`src/rtl/reset_sequencer.sv`:
```
// reset_sequencer: board-level reset generator.
//
// Holds NUM_CHANNELS active-high resets asserted after power-on, PLL unlock or a debounced key
// press, then releases them in index order. The first channel is released HOLD_TICKS ticks after
// the last fault clears. Each further channel follows STAGGER_TICKS ticks later. A tick is one
// clock in every 2^PRESCALE_BITS.
//
// Ports:
//   clock         system clock (PLL output)
//   reset         asynchronous active-high reset
//   pll_locked_i  PLL lock, asynchronous, synchronised internally
//   key_i         raw push-button, synchronised then debounced
//   wdt_kick_i    single-clock watchdog kick, synchronous to clock
//   rst_o         per-channel active-high reset, driven straight from flops
//   ready_o       high once every channel is released
//   cause_o       last reset cause: 0 POR, 1 PLL, 2 KEY, 3 WDT
//
// Optional feature: define RESET_SEQUENCER_WDT_EN to add a tick-counted watchdog that runs in
// RUN only. Without the macro, wdt_kick_i is ignored and cause 3 never occurs.

`timescale 1ns/1ps

module reset_sequencer #(
  parameter int unsigned NUM_CHANNELS   = 2,
  parameter int unsigned PRESCALE_BITS  = 8,
  parameter int unsigned HOLD_TICKS     = 16,
  parameter int unsigned STAGGER_TICKS  = 4,
  parameter int unsigned DEBOUNCE_TICKS = 4,
  parameter int unsigned KEY_ACTIVE_LOW = 1,
  parameter int unsigned WDT_TICKS      = 1024
) (
  input  logic                    clock,
  input  logic                    reset,
  input  logic                    pll_locked_i,
  input  logic                    key_i,
  input  logic                    wdt_kick_i,
  output logic [NUM_CHANNELS-1:0] rst_o,
  output logic                    ready_o,
  output logic [1:0]              cause_o
);

  // Zero-length hold or stagger behaves as one tick.
  localparam int unsigned HoldMax = (HOLD_TICKS == 0) ? 1 : HOLD_TICKS;
  localparam int unsigned StagMax = (STAGGER_TICKS == 0) ? 1 : STAGGER_TICKS;
  localparam int unsigned DebMax  = (DEBOUNCE_TICKS == 0) ? 1 : DEBOUNCE_TICKS;
  localparam int unsigned HoldW   = $clog2(HoldMax + 1);
  localparam int unsigned StagW   = $clog2(StagMax + 1);
  localparam int unsigned DebW    = $clog2(DebMax + 1);
  localparam int unsigned IdxW    = (NUM_CHANNELS > 1) ? $clog2(NUM_CHANNELS) : 1;

  localparam logic [HoldW-1:0] HoldLast = HoldW'(HoldMax - 1);
  localparam logic [StagW-1:0] StagLast = StagW'(StagMax - 1);
  localparam logic [DebW-1:0]  DebLast  = DebW'(DebMax - 1);
  localparam logic [IdxW-1:0]  IdxLast  = IdxW'(NUM_CHANNELS - 1);

  localparam logic [1:0] CausePll = 2'd1;
  localparam logic [1:0] CauseKey = 2'd2;

  typedef enum logic [1:0] {StHold, StRelease, StRun} state_e;

  state_e                    state_q, state_d;
  logic [PRESCALE_BITS-1:0]  presc_q, presc_d;
  logic                      pll_s1_q, pll_s1_d, pll_s2_q, pll_s2_d;
  logic                      key_s1_q, key_s1_d, key_s2_q, key_s2_d;
  logic [DebW-1:0]           deb_q, deb_d;
  logic                      key_stable_q, key_stable_d;
  logic [HoldW-1:0]          hold_q, hold_d;
  logic [StagW-1:0]          stag_q, stag_d;
  logic [IdxW-1:0]           idx_q, idx_d;
  logic [NUM_CHANNELS-1:0]   rst_q, rst_d;
  logic                      ready_q, ready_d;
  logic [1:0]                cause_q, cause_d;

  logic       tick;
  logic       key_pressed_raw;
  logic       key_evt;
  logic       wdt_expire;
  logic       fault;
  logic [1:0] cause_sel;

  // Prescaler, synchronisers and debouncer.
  always_comb begin
    presc_d         = presc_q + 1'b1;
    tick            = &presc_q;
    pll_s1_d        = pll_locked_i;
    pll_s2_d        = pll_s1_q;
    key_s1_d        = key_i;
    key_s2_d        = key_s1_q;
    key_pressed_raw = (KEY_ACTIVE_LOW != 0) ? ~key_s2_q : key_s2_q;
    deb_d           = deb_q;
    key_stable_d    = key_stable_q;
    if (tick) begin
      if (key_pressed_raw != key_stable_q) begin
        if (deb_q == DebLast) begin
          key_stable_d = ~key_stable_q;
          deb_d        = '0;
        end else begin
          deb_d = deb_q + 1'b1;
        end
      end else begin
        deb_d = '0;
      end
    end
  end

  assign key_evt = key_stable_q;
  assign fault   = ~pll_s2_q | key_evt | wdt_expire;

  // Priority PLL > KEY > WDT when several faults land together.
  always_comb begin
    cause_sel = CauseKey;
    if (!pll_s2_q) begin
      cause_sel = CausePll;
`ifdef RESET_SEQUENCER_WDT_EN
    end else if (!key_evt) begin
      cause_sel = 2'd3;
`endif
    end
  end

  // Sequencing FSM.
  always_comb begin
    state_d = state_q;
    hold_d  = hold_q;
    stag_d  = stag_q;
    idx_d   = idx_q;
    rst_d   = rst_q;
    ready_d = ready_q;
    cause_d = cause_q;
    unique case (state_q)
      StHold: begin
        rst_d   = '1;
        ready_d = 1'b0;
        // A lingering fault only keeps the counter at zero and never rewrites the cause.
        if (fault) begin
          hold_d = '0;
        end else if (tick) begin
          if (hold_q == HoldLast) begin
            hold_d   = '0;
            rst_d[0] = 1'b0;
            if (NUM_CHANNELS == 1) begin
              state_d = StRun;
              ready_d = 1'b1;
            end else begin
              state_d = StRelease;
              idx_d   = IdxW'(1);
              stag_d  = '0;
            end
          end else begin
            hold_d = hold_q + 1'b1;
          end
        end
      end
      StRelease: begin
        if (tick) begin
          if (stag_q == StagLast) begin
            stag_d       = '0;
            rst_d[idx_q] = 1'b0;
            if (idx_q == IdxLast) begin
              state_d = StRun;
              ready_d = 1'b1;
            end else begin
              idx_d = idx_q + 1'b1;
            end
          end else begin
            stag_d = stag_q + 1'b1;
          end
        end
      end
      StRun: begin
        rst_d   = '0;
        ready_d = 1'b1;
      end
      default: state_d = StHold;
    endcase
    // Fault-driven HOLD entry overrides any progress made this cycle.
    if (fault && (state_q != StHold)) begin
      state_d = StHold;
      rst_d   = '1;
      ready_d = 1'b0;
      hold_d  = '0;
      stag_d  = '0;
      idx_d   = '0;
      cause_d = cause_sel;
    end
  end

  always_ff @(posedge clock or posedge reset) begin
    if (reset) begin
      state_q      <= StHold;
      presc_q      <= '0;
      pll_s1_q     <= 1'b0;
      pll_s2_q     <= 1'b0;
      key_s1_q     <= 1'b0;
      key_s2_q     <= 1'b0;
      deb_q        <= '0;
      key_stable_q <= 1'b0;
      hold_q       <= '0;
      stag_q       <= '0;
      idx_q        <= '0;
      rst_q        <= '1;
      ready_q      <= 1'b0;
      cause_q      <= 2'd0;
    end else begin
      state_q      <= state_d;
      presc_q      <= presc_d;
      pll_s1_q     <= pll_s1_d;
      pll_s2_q     <= pll_s2_d;
      key_s1_q     <= key_s1_d;
      key_s2_q     <= key_s2_d;
      deb_q        <= deb_d;
      key_stable_q <= key_stable_d;
      hold_q       <= hold_d;
      stag_q       <= stag_d;
      idx_q        <= idx_d;
      rst_q        <= rst_d;
      ready_q      <= ready_d;
      cause_q      <= cause_d;
    end
  end

`ifdef RESET_SEQUENCER_WDT_EN
  localparam int unsigned      WdtMax  = (WDT_TICKS == 0) ? 1 : WDT_TICKS;
  localparam int unsigned      WdtW    = $clog2(WdtMax + 1);
  localparam logic [WdtW-1:0]  WdtLast = WdtW'(WdtMax);

  logic [WdtW-1:0] wdt_q, wdt_d;

  // Kick wins over a coincident tick; the count is dropped whenever RUN is not held.
  always_comb begin
    wdt_d = wdt_q;
    if ((state_q != StRun) || (state_d != StRun)) begin
      wdt_d = '0;
    end else if (wdt_kick_i) begin
      wdt_d = '0;
    end else if (tick && (wdt_q != WdtLast)) begin
      wdt_d = wdt_q + 1'b1;
    end
  end

  assign wdt_expire = (state_q == StRun) && (wdt_q == WdtLast);

  always_ff @(posedge clock or posedge reset) begin
    if (reset) begin
      wdt_q <= '0;
    end else begin
      wdt_q <= wdt_d;
    end
  end
`else
  logic [1:0] unused_wdt;
  assign unused_wdt = {wdt_kick_i, WDT_TICKS[0]};
  assign wdt_expire = 1'b0;
`endif

  assign rst_o   = rst_q;
  assign ready_o = ready_q;
  assign cause_o = cause_q;

endmodule
```
`config.mk`:
```
export PLATFORM = asap7
export DESIGN_NAME = reset_sequencer
export DESIGN_NICKNAME = d
export VERILOG_FILES = /design/src/rtl/reset_sequencer.sv
export SDC_FILE = /design/constraint.sdc
export NUM_CORES = 1
export LEC_CHECK = 0
export BUFFER_PORTS_ARGS = -buffer_cell BUFx2_ASAP7_75t_R
export CAP_MARGIN = 20
export CORE_MARGIN = 1.2
export CORE_UTILIZATION = 51
export CORNER = TC
export CTS_CLUSTER_DIAMETER = 30
export DETAILED_ROUTE_END_ITERATION = 8
export GPL_TIMING_DRIVEN = 0
export PLACE_DENSITY = 0.73
export SLEW_MARGIN = 30
export SYNTH_ARGS = -nofsm -noshare
export SYNTH_HDL_FRONTEND = slang
export SYNTH_SLANG_ARGS = --single-unit
```
`constraint.sdc`:
```
# times in ps, capacitances in fF
create_clock -name clock -period 285 [get_ports clock]
set_input_delay 57 -clock clock [delete_from_list [all_inputs] [get_ports clock]]
set_output_delay 57 -clock clock [all_outputs]
set_load 5 [all_outputs]
```
# After elaboration in Yosys (flattened, before gate mapping)
# Index checks and enable logic that the tools add are counted.
[totals]
regBits = 32
in_bits = 5
out_inout_bits = 5
elab_cells = 101
[op_classes]
addsub = 5
order_cmp = 2
n_eq_ne = 13
muxes = 45
n_bitwise = 6
n_reduce_logical = 16
[op_table]
columns = ["op", "n"]
rows = [
  ["2-to-1 mux 5 bit", 5],
  ["2-to-1 mux 3 bit", 8],
  ["2-to-1 mux 2 bit", 11],
  ["!= test 3 bit (second input constant)", 6],
  ["2-to-1 mux 1 bit", 15],
  ["one-hot mux 2 bit (3 select lines)", 2],
  ["AND reduction 10 bit", 1],
  ["adder 8 x 1 -> 8 bit (second input constant)", 1],
  ["AND reduction 8 bit", 1],
  ["AND reduction 7 bit", 1],
  ["adder 3 x 1 -> 3 bit (second input constant)", 2],
  ["equality test 3 x 2 -> 1 bit (second input constant)", 2],
  ["one-hot mux 3 bit (2 select lines)", 1],
  ["AND reduction 6 bit", 1],
  ["nonzero test 3 bit", 2],
  ["adder 5 x 1 -> 5 bit (second input constant)", 1],
  ["equality test 5 x 4 -> 1 bit (second input constant)", 1],
  ["AND reduction 5 bit", 1],
  ["AND reduction 4 bit", 1],
  ["nonzero test 2 bit", 2],
  ["nonzero test 4 bit", 1],
  ["inverter 1 bit", 3],
  ["one-hot mux 1 bit (3 select lines)", 1],
  ["AND reduction 3 bit", 1],
  ["other kinds (15)", 16],
]

# Longest topological paths before layout
# Gate-level depths: netlist (run 1).
[logic_depth]
ltp_word = 10
ltp_mapped = 6
mapped_depth_nobuf = 5

# Least setup slack after synthesis (run 1)
# No wires, ideal clock.
[synth_timing]
path_type = "flip-flop to flip-flop"
from = "register presc_q[0]"
to = "register stag_q[1]"
setup_time_ps = 8.6
arrival_time_ps = 282.7
required_time_ps = 276.4
slack_ps = -6.4
path_stages_with_launch = 7
path_buffers = 1
period_less_slack_ps = 291.4
path_cell_list = "DFFASRHQNx1 > OR4x2 > OR2x2 > BUFx6f > AO32x1 > AO21x1 > AO221x2"
[synth_between]
elab_chain_len = 3
word_cells_on_any_way = 4
cone_classes = "2 x eq/ne; 2 x reduce/logical"
[synth_lines]
columns = ["item", "line", "rtl"]
rows = [
  ["start, declared", "62", "logic [PRESCALE_BITS-1:0] presc_q, presc_d;"],
  ["start signal, assigned", "206", "presc_q <= presc_d;"],
  ["AND reduction 8 bit (*)", "84", "tick = &presc_q;"],
  ["!= test 3 bit (no line)", "n/a", ""],
  ["AND reduction 5 bit (no line) (*)", "n/a", ""],
  ["end signal, assigned", "214", "stag_q <= stag_d;"],
  ["end, declared", "68", "logic [StagW-1:0] stag_q, stag_d;"],
]
# Every way passes the cells marked *; elsewhere a longest branch is shown, timed or not.
# A chain may end at the register's enable or synchronous reset.

# Worst setup path in the final report (run 1)
[layout_timing]
from = "register presc_q[1]"
to = "register hold_q[1]"
[layout_between]
elab_chain_len = 3
[layout_lines]
columns = ["item", "line", "rtl"]
rows = [
  ["AND reduction 8 bit", "84", ""],
  ["nonzero test 3 bit (no line)", "n/a", ""],
  ["AND reduction 2 bit (no line)", "n/a", ""],
  ["end signal, assigned", "213", "hold_q <= hold_d;"],
  ["end, declared", "67", "logic [HoldW-1:0] hold_q, hold_d;"],
]
# Every way passes these cells.

==> results of run 1 <==
## synthesized netlist by cell type
cell type     n
OA21x2        9
AO221x2       1
NAND2x1       2
BUFx6f        1
OA211x2       2
AOI22x1       1
AND2x2        8
AND3x1        7
NOR2x1        2
XNOR2x2       1
NOR3x1        1
AO32x1        1
OR5x1         1
AND5x1        2
OR2x2         2
OR4x1         1
OR3x1         9
BUFx2         3
AND4x1        2
INVx1        20
AOI21x1       1
AO22x1        2
TIEHIx1       1
OAI21x1       7
AO21x1       10
XOR2x2        7
OR4x2         1
DFFASRHQNx1  32
## worst register-to-register path, delay by kind of cell, from the launching register on
family | cells | stage delay (ps)
flops | 1 | 66
simple gates | 4 | 159
xor+xnor | 1 | 38
## metrics by stage
step / instance area [um2] / setup slack, ps / util, %
final: 27.16 / 5.421 / 67.50
after global routing: 27.16 / 0.5947 / 67.50
after CTS: 26.91 / 0.04652 / 66.88
after detailed placement: 25.19 / -18.10 / 62.61
after global placement: 25.18 / -15.00 / 62.57
after floorplan: 23.26 / -4.431 / -
## timing repair
| action | 4_1_cts | 5_1_grt |
|---|---|---|
| gates resized for setup | 1 | 0 |
| setup buffers | 8 | 2 |
| hold buffers | 1 | 1 |
| setup endpoints to repair | 8 | 2 |
| pin swaps | 2 | 0 |
| endpoints found under the hold margin | 1 | 1 |
## layer usage
| metal | up-vias | wire length, um |
|---|---|---|
| M7 | - | 0 |
| M6 | 0 | 0 |
| M5 | 0 | 11 |
| M4 | 13 | 28 |
| M3 | 68 | 179 |
| M2 | 795 | 126 |
| M1 | 544 | - |
## power groups by stage
stage	combinational, mW	clock [mW]	sequential [mW]
after floorplan	0.00723	0	0.0860
after global placement	0.00851	0	0.0861
after detailed placement	0.00867	0	0.0860
after CTS	0.00890	0.105	0.0832
after global routing	0.0102	0.109	0.0831
final	0.00928	0.104	0.0832
## area by class of cell
class / instances / share of cell area [%]
Buffer: 3 / 0.8052
Clock buffer: 8 / 3.489
Inverter: 20 / 3.274
Multi-Input combinational cell: 80 / 31.56
Sequential cell: 32 / 44.66
Tap cell: 46 / 4.938
Tie cell: 32 / 5.153
Timing Repair Buffer: 20 / 6.119
## placed cells by master, fill, tap and decap left out, types with 8 or more instances in the layout
| cell type | instances |
|---|---|
| DFFASRHQNx1 | 32 |
| TIEHIx1 | 32 |
| OA21x2 | 9 |
| OR3x1 | 9 |
| INVx1 | 19 |
| AO21x1 | 10 |
| BUFx2 | 18 |
| AND2x2 | 8 |
| BUFx3 | 9 |
## worst paths after layout
kind                            depth (start not counted)  slack [ps]  startpoint        end
min in group asynchronous                               2          31       reset   key_s1_q
worst max register to register                          5           5  presc_q[1]  hold_q[1]
worst max-delay path                                    5           5  presc_q[1]  hold_q[1]
worst min-delay path                                    2          18       key_i   key_s1_q
worst min register to register                          1          46    pll_s1_q   pll_s2_q
max in group asynchronous                               2         185       reset   rst_o[1]
## state kept, by name (all words and copies together) (netlist names)
name,count
presc_q,8
hold_q,5
deb_q,3
stag_q,3
cause_o,2
rst_o,2
state_q,2
idx_q,1
key_evt,1
key_s1_q,1
key_s2_q,1
pll_s1_q,1
pll_s2_q,1
ready_o,1
## cells by family (layout without fill, tap and decap cells)
kind of cell	after synthesis	after routing	synth area share (%)
DFF	32	32	55.39
and+or+nand+nor	38	38	16.25
buffers and inverters	24	51	5.659
xor gates and xnor gates	8	8	5.859
AOI/OAI and AO/OA	34	34	16.64
other	1	32	0.1997
==> run summary, run 1 <==
Final Hold Violating Endpoints: 0
Pwr dens: 7218 nW/um2
Yosys cell types: 28
Die height: 8.952 um
Synth top area cells: DFFASRHQNx1 55%, XOR2x2 5.1%, OA21x2 4.2%
Avg Inst Size Synth: 0.1598 um2
Pleak: 21.20 nW
Minimum clock period: 279.6 ps
Max Transition Viols Final: 0
Clk pwr share: 52.8%
Wire per inst: 1.432 um
Cts bufs inserted: 5
GRT M2 Usage: 11.52%
Slowest CP cell: DFFASRHQNx1
Post-DP HPWL: 232.1 um
Row cnt: 23
Detail-routed via count per cell: 5.892
Pre-antenna DRT Iters: 2
Layout area overhead: 24.04%
RSZ-0062 raised after global routing: false
CTS Buffer Depth: 2
Final setup violating endpoints: 0
Max-cap violations: 0
Skew final: 4.781 ps
Net Sw Frac: 26.86%
Top Usage Layer GRT: M3
DRT Wirelength: 345 um
YS warnings: 1
Fin crit share: 98.10%
Worst Hold Class: primary input to register
Ports: 10
Post-Layout Cell Count: 241
Worst path bufs/invs: 0
CTS sink cnt: 32
Number of global-route vias before repair: 1,321
FILL cells: 208
Max_slew headroom: 57.20%
Dpl cells: 222
Worst skew pair latency: 52 ps
Worst Path Required: 321 ps
Initial drt markers: 28
Root Buffer: BUFx2
Area occupied by multi-input gates: 8.573 um2
CP arrival: 315 ps
Crit path launch type: register
CTS tree: built
Total grt overflow: 0
NumNets Final: 199
Int Power: 143.4 uW
DIE AREA: 80.14 um2
Min Hold Slack: 18.22 ps
Clock slew at reported path FFs: 31 ps
Top Family by Delay on Critical Path: simple AND/OR/NAND/NOR gates
Top cell type's share of synthesized area: 55.39%
H-tree lvl count: 2
Chip width: 8.952 um
Yosys reg bits: 32
Crit. End Element: register
Port bufs: 8
Yosys top cell by area: DFFASRHQNx1
First-pass GRT wire length: 566 um
Placer Congestion: 0.4792
Post-route ant nets: 0
Cells after Synth: 137
Worst-Margin Slew: 136.9 ps
WS Path Type: register to register
Worst-path cell chain: OR4x2 > OR2x6 > OR3x1 > XOR2x2 > AND2x2
ANT cells: 0
Combinational power share: 4.7%
Total Routing Usage GR: 5.637%
Global routing usage on M3: 11.68%
Net switching power: 52.67 uW
Share of cells above drive strength 1: 32.31%
Seq. cell area: 12.13 um2
Max incr delay on CP: 66 ps
Core ar.: 40.24 um2
M4 Use GR: 1.981%
FMAX: 3.577 GHz
VDD IR-drop max: 2487 uV
Largest net degree at the start of global routing: 33
Setup TNS: 0 ps
Seq/Total Area, Yosys: 55.39%
Tot Pwr: 196.0 uW
Vias: 1,420
Post-route DRC: 0
Flop pwr share: 42.4%
Post-synthesis cell area: 21.90 um2
Crit-path max FO: 9
Status: finished clean
Initial core utilization: 54.42%
Note: power is estimated with default switching activity, not from simulation.
==> run 2, diff against run 1 <==
--- a/config.mk
+++ b/config.mk
@@ -5,6 +5,8 @@
 export SDC_FILE = /design/constraint.sdc
 export NUM_CORES = 1
 export LEC_CHECK = 0
+export ABC_AREA = 1
+export ABC_CLOCK_PERIOD_IN_PS = 285
 export BUFFER_PORTS_ARGS = -buffer_cell BUFx2_ASAP7_75t_R
 export CAP_MARGIN = 20
 export CORE_MARGIN = 1.2
==> run 2 against run 1 <==
Critical path depth rose by 1. Critical endpoint is now rst_o[0]. Critical path type unchanged. Register-to-register slack improved by 9 ps. Final area rose by 17%.
==> run summary, run 2 <==
Yosys reg bits: 32 (unchanged)
Avg Inst Size Synth: 0.1455 um2 (was 0.1598 um2)
First-pass GRT wire length: 680 um (was 566 um)
Yosys cell types: 27 (was 28)
Seq. cell area: 12.13 um2 (unchanged)
H-tree lvl count: 2 (unchanged)
Ports: 10 (unchanged)
Area occupied by multi-input gates: 13.53 um2 (was 8.573 um2)
Seq/Total Area, Yosys: 43.65% (was 55.39%)
Crit path launch type: register (unchanged)
Share of cells above drive strength 1: 24.05% (was 32.31%)
CTS sink cnt: 32 (unchanged)
Crit-path max FO: 7 (was 9)
Detail-routed via count per cell: 5.574 (was 5.892)
Post-route ant nets: 0 (unchanged)
Total Routing Usage GR: 5.373% (was 5.637%)
Max-cap violations: 0 (unchanged)
Post-synthesis cell area: 27.79 um2 (was 21.90 um2)
Worst-Margin Slew: 141.4 ps (was 136.9 ps)
Post-Layout Cell Count: 289 (was 241)
Post-DP HPWL: 293.5 um (was 232.1 um)
Chip width: 9.781 um (was 8.952 um)
Vias: 1,611 (was 1,420)
Status: finished clean (unchanged)
Flop pwr share: 48.0% (was 42.4%)
Initial core utilization: 54.30% (was 54.42%)
Post-route DRC: 0 (unchanged)
Largest net degree at the start of global routing: 33 (unchanged)
WS Path Type: register to register (unchanged)
CTS tree: built (unchanged)
Setup bufs post-CTS: 0 (was 8)
Max Transition Viols Final: 0 (unchanged)
CTS Buffer Depth: 2 (unchanged)
Async S/R FF share, synth: 100.0% (unchanged)
FMAX: 3.689 GHz (was 3.577 GHz)
Worst Path Required: 317 ps (was 321 ps)
Int Power: 121.3 uW (was 143.4 uW)
Max_slew headroom: 55.82% (was 57.20%)
DRT Wirelength: 379 um (was 345 um)
Row cnt: 26 (was 23)
FILL cells: 306 (was 208)
Wire per inst: 1.311 um (was 1.432 um)
Cts bufs inserted: 5 (unchanged)
R2R Setup Slk: 14 ps (was 5 ps)
Top cell type's share of synthesized area: 43.65% (was 55.39%)
NumNets Final: 242 (was 199)
DP Worst Slack: 14.74 ps (was -18.10 ps)
Port bufs: 8 (unchanged)
RSZ-0062 raised after global routing: false (unchanged)
Synth top area cells: DFFASRHQNx1 44%, NOR2x1 7.9%, NAND2x1 6.9% (was DFFASRHQNx1 55%, XOR2x2 5.1%, OA21x2 4.2%)
Layout area overhead: 14.80% (was 24.04%)
Core ar.: 51.18 um2 (was 40.24 um2)
Skew final: 5.583 ps (was 4.781 ps)
Die height: 9.781 um (was 8.952 um)
Final setup violating endpoints: 0 (unchanged)
Setup TNS: 0 ps (unchanged)
Placer Congestion: 0.5509 (was 0.4792)
Dpl cells: 282 (was 222)
Pre-antenna DRT Iters: 2 (unchanged)
Total grt overflow: 0 (unchanged)
ANT cells: 0 (unchanged)
VDD IR-drop max: 1807 uV (was 2487 uV)
Clock slew at reported path FFs: 29 ps (was 31 ps)
Cells after Synth: 191 (was 137)
CP arrival: 303 ps (was 315 ps)
Initial drt markers: 27 (was 28)
Clk pwr share: 45.2% (was 52.8%)
Synth top cells by count: 32 x DFFASRHQNx1, 29 x INVx1, 25 x NOR2x1, 22 x NAND2x1, 15 x AOI21x1 (was 32 x DFFASRHQNx1, 20 x INVx1, 10 x AO21x1, 9 x OA21x2, 9 x OR3x1)
Largest register FFs: 8 (unchanged)
Worst Hold Class: primary input to register (unchanged)
Final worst slack: 13.93 ps (was 5.421 ps)
Pwr dens: 5434 nW/um2 (was 7218 nW/um2)
Net switching power: 51.97 uW (was 52.67 uW)
Minimum clock period: 271.1 ps (was 279.6 ps)
Hold_buf cts: 0 (was 1)
Number of global-route vias before repair: 1,546 (was 1,321)
Combinational power share: 6.8% (was 4.7%)
YS warnings: 1 (unchanged)
Final Hold Violating Endpoints: 0 (unchanged)
Worst skew pair latency: 50 ps (was 52 ps)
DIE AREA: 95.67 um2 (was 80.14 um2)
Root Buffer: BUFx2 (unchanged)
Net Sw Frac: 29.98% (was 26.86%)
Pleak: 24.73 nW (was 21.20 nW)
DR WL M3: 193 um (was 179 um)
Regs by FF count: presc_q (8), hold_q (5) (unchanged)
Crit. End Element: register (unchanged)
Yosys top cell by area: DFFASRHQNx1 (unchanged)
Fin crit share: 95.11% (was 98.10%)
WL M4: 17 um (was 28 um)
Most frequent cells in the layout: 32 x DFFASRHQNx1, 32 x TIEHIx1, 28 x INVx1, 25 x NOR2x1, 22 x NAND2x1 (was 32 x DFFASRHQNx1, 32 x TIEHIx1, 19 x INVx1, 18 x BUFx2, 10 x AO21x1)
Post-cts resize count: 0 (was 1)
M2 wire length: 161 um (was 126 um)
Top reg by flops: presc_q (unchanged)
Most common cell in the netlist: DFFASRHQNx1 (unchanged)
Most used DFF post-synth: DFFASRHQNx1 (unchanged)
run 2: logic make-up (layout without fill, tap and decap cells):
family | Yosys count | count (layout) | synth area share [%]
DFF | 32 | 32 | 43.65
AOI/OAI and AO/OA | 38 | 38 | 15.63
other | 1 | 32 | 0.1574
xor gates and xnor gates | 9 | 9 | 5.194
buffers and inverters | 36 | 51 | 7.503
and+or+nand+nor | 75 | 75 | 27.86
run 2: stage by stage:
stage	cell area (um2)	power, mW	hold WS (ps)	util, %
6_report	31.90	0.1733	5.183	62.34
5_1_grt	31.90	0.1804	0.2179	62.34
4_1_cts	31.90	0.1753	2.787	62.34
3_5_place_dp	31.26	0.09784	47.27	61.08
3_3_place_gp	31.24	0.09780	47.00	61.05
2_1_floorplan	29.15	0.09624	46.62	-
run 2: final timing paths:
check / startpoint / end / cells past startpoint
hold reg to reg: key_s1_q / key_s2_q / 1
min in group asynchronous: reset / deb_q[1] / 2
setup reg to reg: state_q[0] / rst_o[0] / 6
max in group asynchronous: reset / rst_o[0] / 2
setup / recovery: state_q[0] / rst_o[0] / 6
hold / removal: pll_locked_i / pll_s1_q / 1
run 2: cell type report:
class | count | area share, %
Tie cell | 32 | 4.388
Multi-Input combinational cell | 122 | 42.41
Inverter | 34 | 5.302
Sequential cell | 32 | 38.03
Timing Repair Buffer | 8 | 1.828
Buffer | 2 | 1.280
Clock buffer | 7 | 2.011
Tap cell | 52 | 4.753
run 2: power groups by stage:
stage	combinational [mW]	sequential [mW]	clock (mW)
5_1_grt	0.0128	0.0832	0.0844
2_1_floorplan	0.0102	0.0860	0
3_3_place_gp	0.0117	0.0861	0
4_1_cts	0.0118	0.0832	0.0803
3_5_place_dp	0.0118	0.0861	0
6_report	0.0118	0.0833	0.0783
run 2: worst max-delay path, stage by stage, from the launching register on:
cell and delay, ps:
DFFASRHQNx1 107, NAND2x2 50, NAND2x1 28, INVx1 22, AO21x1 22, AOI21x1 11, OAI21x1 12
run 2: metal layers:
layer  GRT usage (%)  vias up  share of wire (%)
M4             1.915        8                4.5
M2             11.81      918                 42
M1                 -      646                  -
M3             10.76       39                 51
M5             1.641        0                1.6
M7                 0        -                  0
M6                 0        0                  0
==> run 3, diff against run 2 <==
--- a/config.mk
+++ b/config.mk
@@ -10,12 +10,12 @@
 export BUFFER_PORTS_ARGS = -buffer_cell BUFx2_ASAP7_75t_R
 export CAP_MARGIN = 20
 export CORE_MARGIN = 1.2
-export CORE_UTILIZATION = 51
+export CORE_UTILIZATION = 50
 export CORNER = TC
 export CTS_CLUSTER_DIAMETER = 30
 export DETAILED_ROUTE_END_ITERATION = 8
 export GPL_TIMING_DRIVEN = 0
-export PLACE_DENSITY = 0.73
+export PLACE_DENSITY = 0.72
 export SLEW_MARGIN = 30
 export SYNTH_ARGS = -nofsm -noshare
 export SYNTH_HDL_FRONTEND = slang
==> run 3 against run 2 <==
Routed wire length shrank 2.4%. Core utilization shrank 2.8 points. Power grew 0.42%. Non-clock buffer count grew 2. Sequential cell count is the same. Critical endpoint unchanged. Final cell count rose by 1.4%. Die area up 1.5%. Maximum frequency decreased by 1.4%.
==> run summary, run 3 (same netlist as run 2, synthesis figures left out) <==
Status: finished clean (unchanged)
Max-cap violations: 0 (unchanged)
CTS Buffer Depth: 2 (unchanged)
Row cnt: 27 (was 26)
Dpl cells: 284 (was 282)
Max incr delay on CP: 108 ps (was 107 ps)
Cts bufs inserted: 5 (unchanged)
DRT Wirelength: 370 um (was 379 um)
Skew final: 5.841 ps (was 5.583 ps)
Combinational power share: 7.1% (was 6.8%)
Share of cells above drive strength 1: 24.69% (was 24.05%)
Post-DP HPWL: 291.3 um (was 293.5 um)
Max_slew headroom: 56.73% (was 55.82%)
Core ar.: 53.93 um2 (was 51.18 um2)
H-tree lvl count: 2 (unchanged)
FILL cells: 316 (was 306)
Post-cts resize count: 0 (unchanged)
Total grt overflow: 0 (unchanged)
Root Buffer: BUFx2 (unchanged)
Final worst slack: 10.00 ps (was 13.93 ps)
Int Power: 121.7 uW (was 121.3 uW)
CTS tree: built (unchanged)
Final Hold Violating Endpoints: 0 (unchanged)
Final Cell Area: 32.11 um2 (was 31.90 um2)
WS Path Type: register to register (unchanged)
Worst-path cell chain: NAND2x2 > NAND2x1 > INVx1 > AO21x1 > AOI21x1 > OAI21x1 (unchanged)
Initial core utilization: 51.53% (was 54.30%)
Minimum clock period: 275.0 ps (was 271.1 ps)
ANT cells: 0 (unchanged)
Post-route ant nets: 0 (unchanged)
Placer Congestion: 0.5377 (was 0.5509)
Most frequent cells in the layout: 32 x DFFASRHQNx1, 32 x TIEHIx1, 28 x INVx1, 25 x NOR2x1, 22 x NAND2x1 (unchanged)
Initial drt markers: 19 (was 27)
Flop pwr share: 47.8% (was 48.0%)
Fin crit share: 96.49% (was 95.11%)
Final setup violating endpoints: 0 (unchanged)
Chip width: 9.855 um (was 9.781 um)
Post-route DRC: 0 (unchanged)
First-pass GRT wire length: 638 um (was 680 um)
Total Routing Usage GR: 5.091% (was 5.373%)
Ports: 10 (unchanged)
VDD IR-drop max: 1761 uV (was 1807 uV)
Post-Layout Cell Count: 293 (was 289)
Net switching power: 52.38 uW (was 51.97 uW)
CP arrival: 307 ps (was 303 ps)
Vias: 1,584 (was 1,611)
Setup TNS: 0 ps (unchanged)
DIE AREA: 97.12 um2 (was 95.67 um2)
Crit-path max FO: 7 (unchanged)
Regs by FF count: presc_q (8), hold_q (5) (unchanged)
Worst Hold Class: primary input to register (unchanged)
Slowest CP cell: DFFASRHQNx1 (unchanged)
Number of global-route vias before repair: 1,513 (was 1,546)
Worst-Margin Slew: 138.5 ps (was 141.4 ps)
Wire per inst: 1.263 um (was 1.311 um)
Clock slew at reported path FFs: 32 ps (was 29 ps)
FMAX: 3.636 GHz (was 3.689 GHz)
Pleak: 24.87 nW (was 24.73 nW)
Largest net degree at the start of global routing: 33 (unchanged)
Worst Path Required: 317 ps (about the same)
DP Area: 31.32 um2 (was 31.26 um2)
Min Hold Slack: 21.62 ps (was 5.183 ps)
Pwr dens: 5422 nW/um2 (was 5434 nW/um2)
Crit. End Element: register (unchanged)
NumNets Final: 244 (was 242)
RSZ-0062 raised after global routing: false (unchanged)
Detail-routed via count per cell: 5.406 (was 5.574)
Largest register FFs: 8 (unchanged)
Layout area overhead: 15.53% (was 14.80%)
Max Transition Viols Final: 0 (unchanged)
Pre-antenna DRT Iters: 4 (was 2)
DP Worst Slack: 14.16 ps (was 14.74 ps)
Net Sw Frac: 30.09% (was 29.98%)
Port bufs: 8 (unchanged)
Clk pwr share: 45.1% (was 45.2%)
Top reg by flops: presc_q (unchanged)
CTS sink cnt: 32 (unchanged)
Worst skew pair latency: 51 ps (was 50 ps)
Die height: 9.855 um (was 9.781 um)
Crit path launch type: register (unchanged)
run 3: changes by cell type in the layout (fill, tap and decap cells not counted), sizes merged:
cell  previous run  this run
BUF             17        19
run 3: area by class of cell:
| type | instances | area [um2] | share of cell area [%] |
|---|---|---|---|
| tie cells | 32 | 1.400 | 4.360 |
| well taps | 54 | 1.575 | 4.905 |
| repair buffers | 10 | 0.7290 | 2.271 |
| multi-input cells | 122 | 13.53 | 42.14 |
| flip-flops and latches | 32 | 12.13 | 37.78 |
| plain buffers | 2 | 0.4082 | 1.272 |
| inverters | 34 | 1.691 | 5.268 |
| clock buffers | 7 | 0.6415 | 1.998 |
run 3: final timing paths:
path / slack [ps] / startpoint / cells after the start / end
max: 10 / state_q[0] / 6 / rst_o[0]
min: 22 / key_i / 2 / key_s1_q
max reg2reg: 10 / state_q[0] / 6 / rst_o[0]
min reg2reg: 46 / pll_s1_q / 1 / pll_s2_q
max in group asynchronous: 183 / reset / 2 / rst_o[1]
min in group asynchronous: 32 / reset / 2 / deb_q[2]
run 3: critical path, delay by kind of cell (launching register included):
kind	cells	cell delay, ps
AND/OR/NAND/NOR	2	80
AO/OA/AOI/OAI	3	45
buffers and inverters	1	22
flip-flops	1	108
run 3: per-stage QoR:
stage          total power [mW]  utilization [%]
5_1_grt                  0.1800            59.53
3_5_place_dp            0.09791            58.07
2_1_floorplan           0.09624                -
3_3_place_gp            0.09780            58.04
4_1_cts                  0.1750            59.26
6_report                 0.1741            59.53
run 3: what timing repair did:
action | CTS | global route
hold buffers | 0 | 2
setup buffers | 0 | 0
endpoints found under the hold margin | 0 | 2
run 3: power groups by stage:
| stage | registers, mW | clock network (mW) | logic (mW) |
|---|---|---|---|
| 2_1_floorplan | 0.0860 | 0 | 0.0102 |
| 3_3_place_gp | 0.0861 | 0 | 0.0117 |
| 3_5_place_dp | 0.0861 | 0 | 0.0118 |
| 4_1_cts | 0.0833 | 0.0798 | 0.0119 |
| 5_1_grt | 0.0833 | 0.0834 | 0.0134 |
| 6_report | 0.0833 | 0.0785 | 0.0123 |
run 3: per-layer routing:
metal | routed length [um] | part of all wire [%] | global-route usage (%)
M7 | 0 | 0 | 0
M6 | 0 | 0 | 0
M5 | 8 | 2.2 | 1.505
M4 | 14 | 3.8 | 1.945
M3 | 189 | 51 | 10.04
M2 | 158 | 43 | 11.33
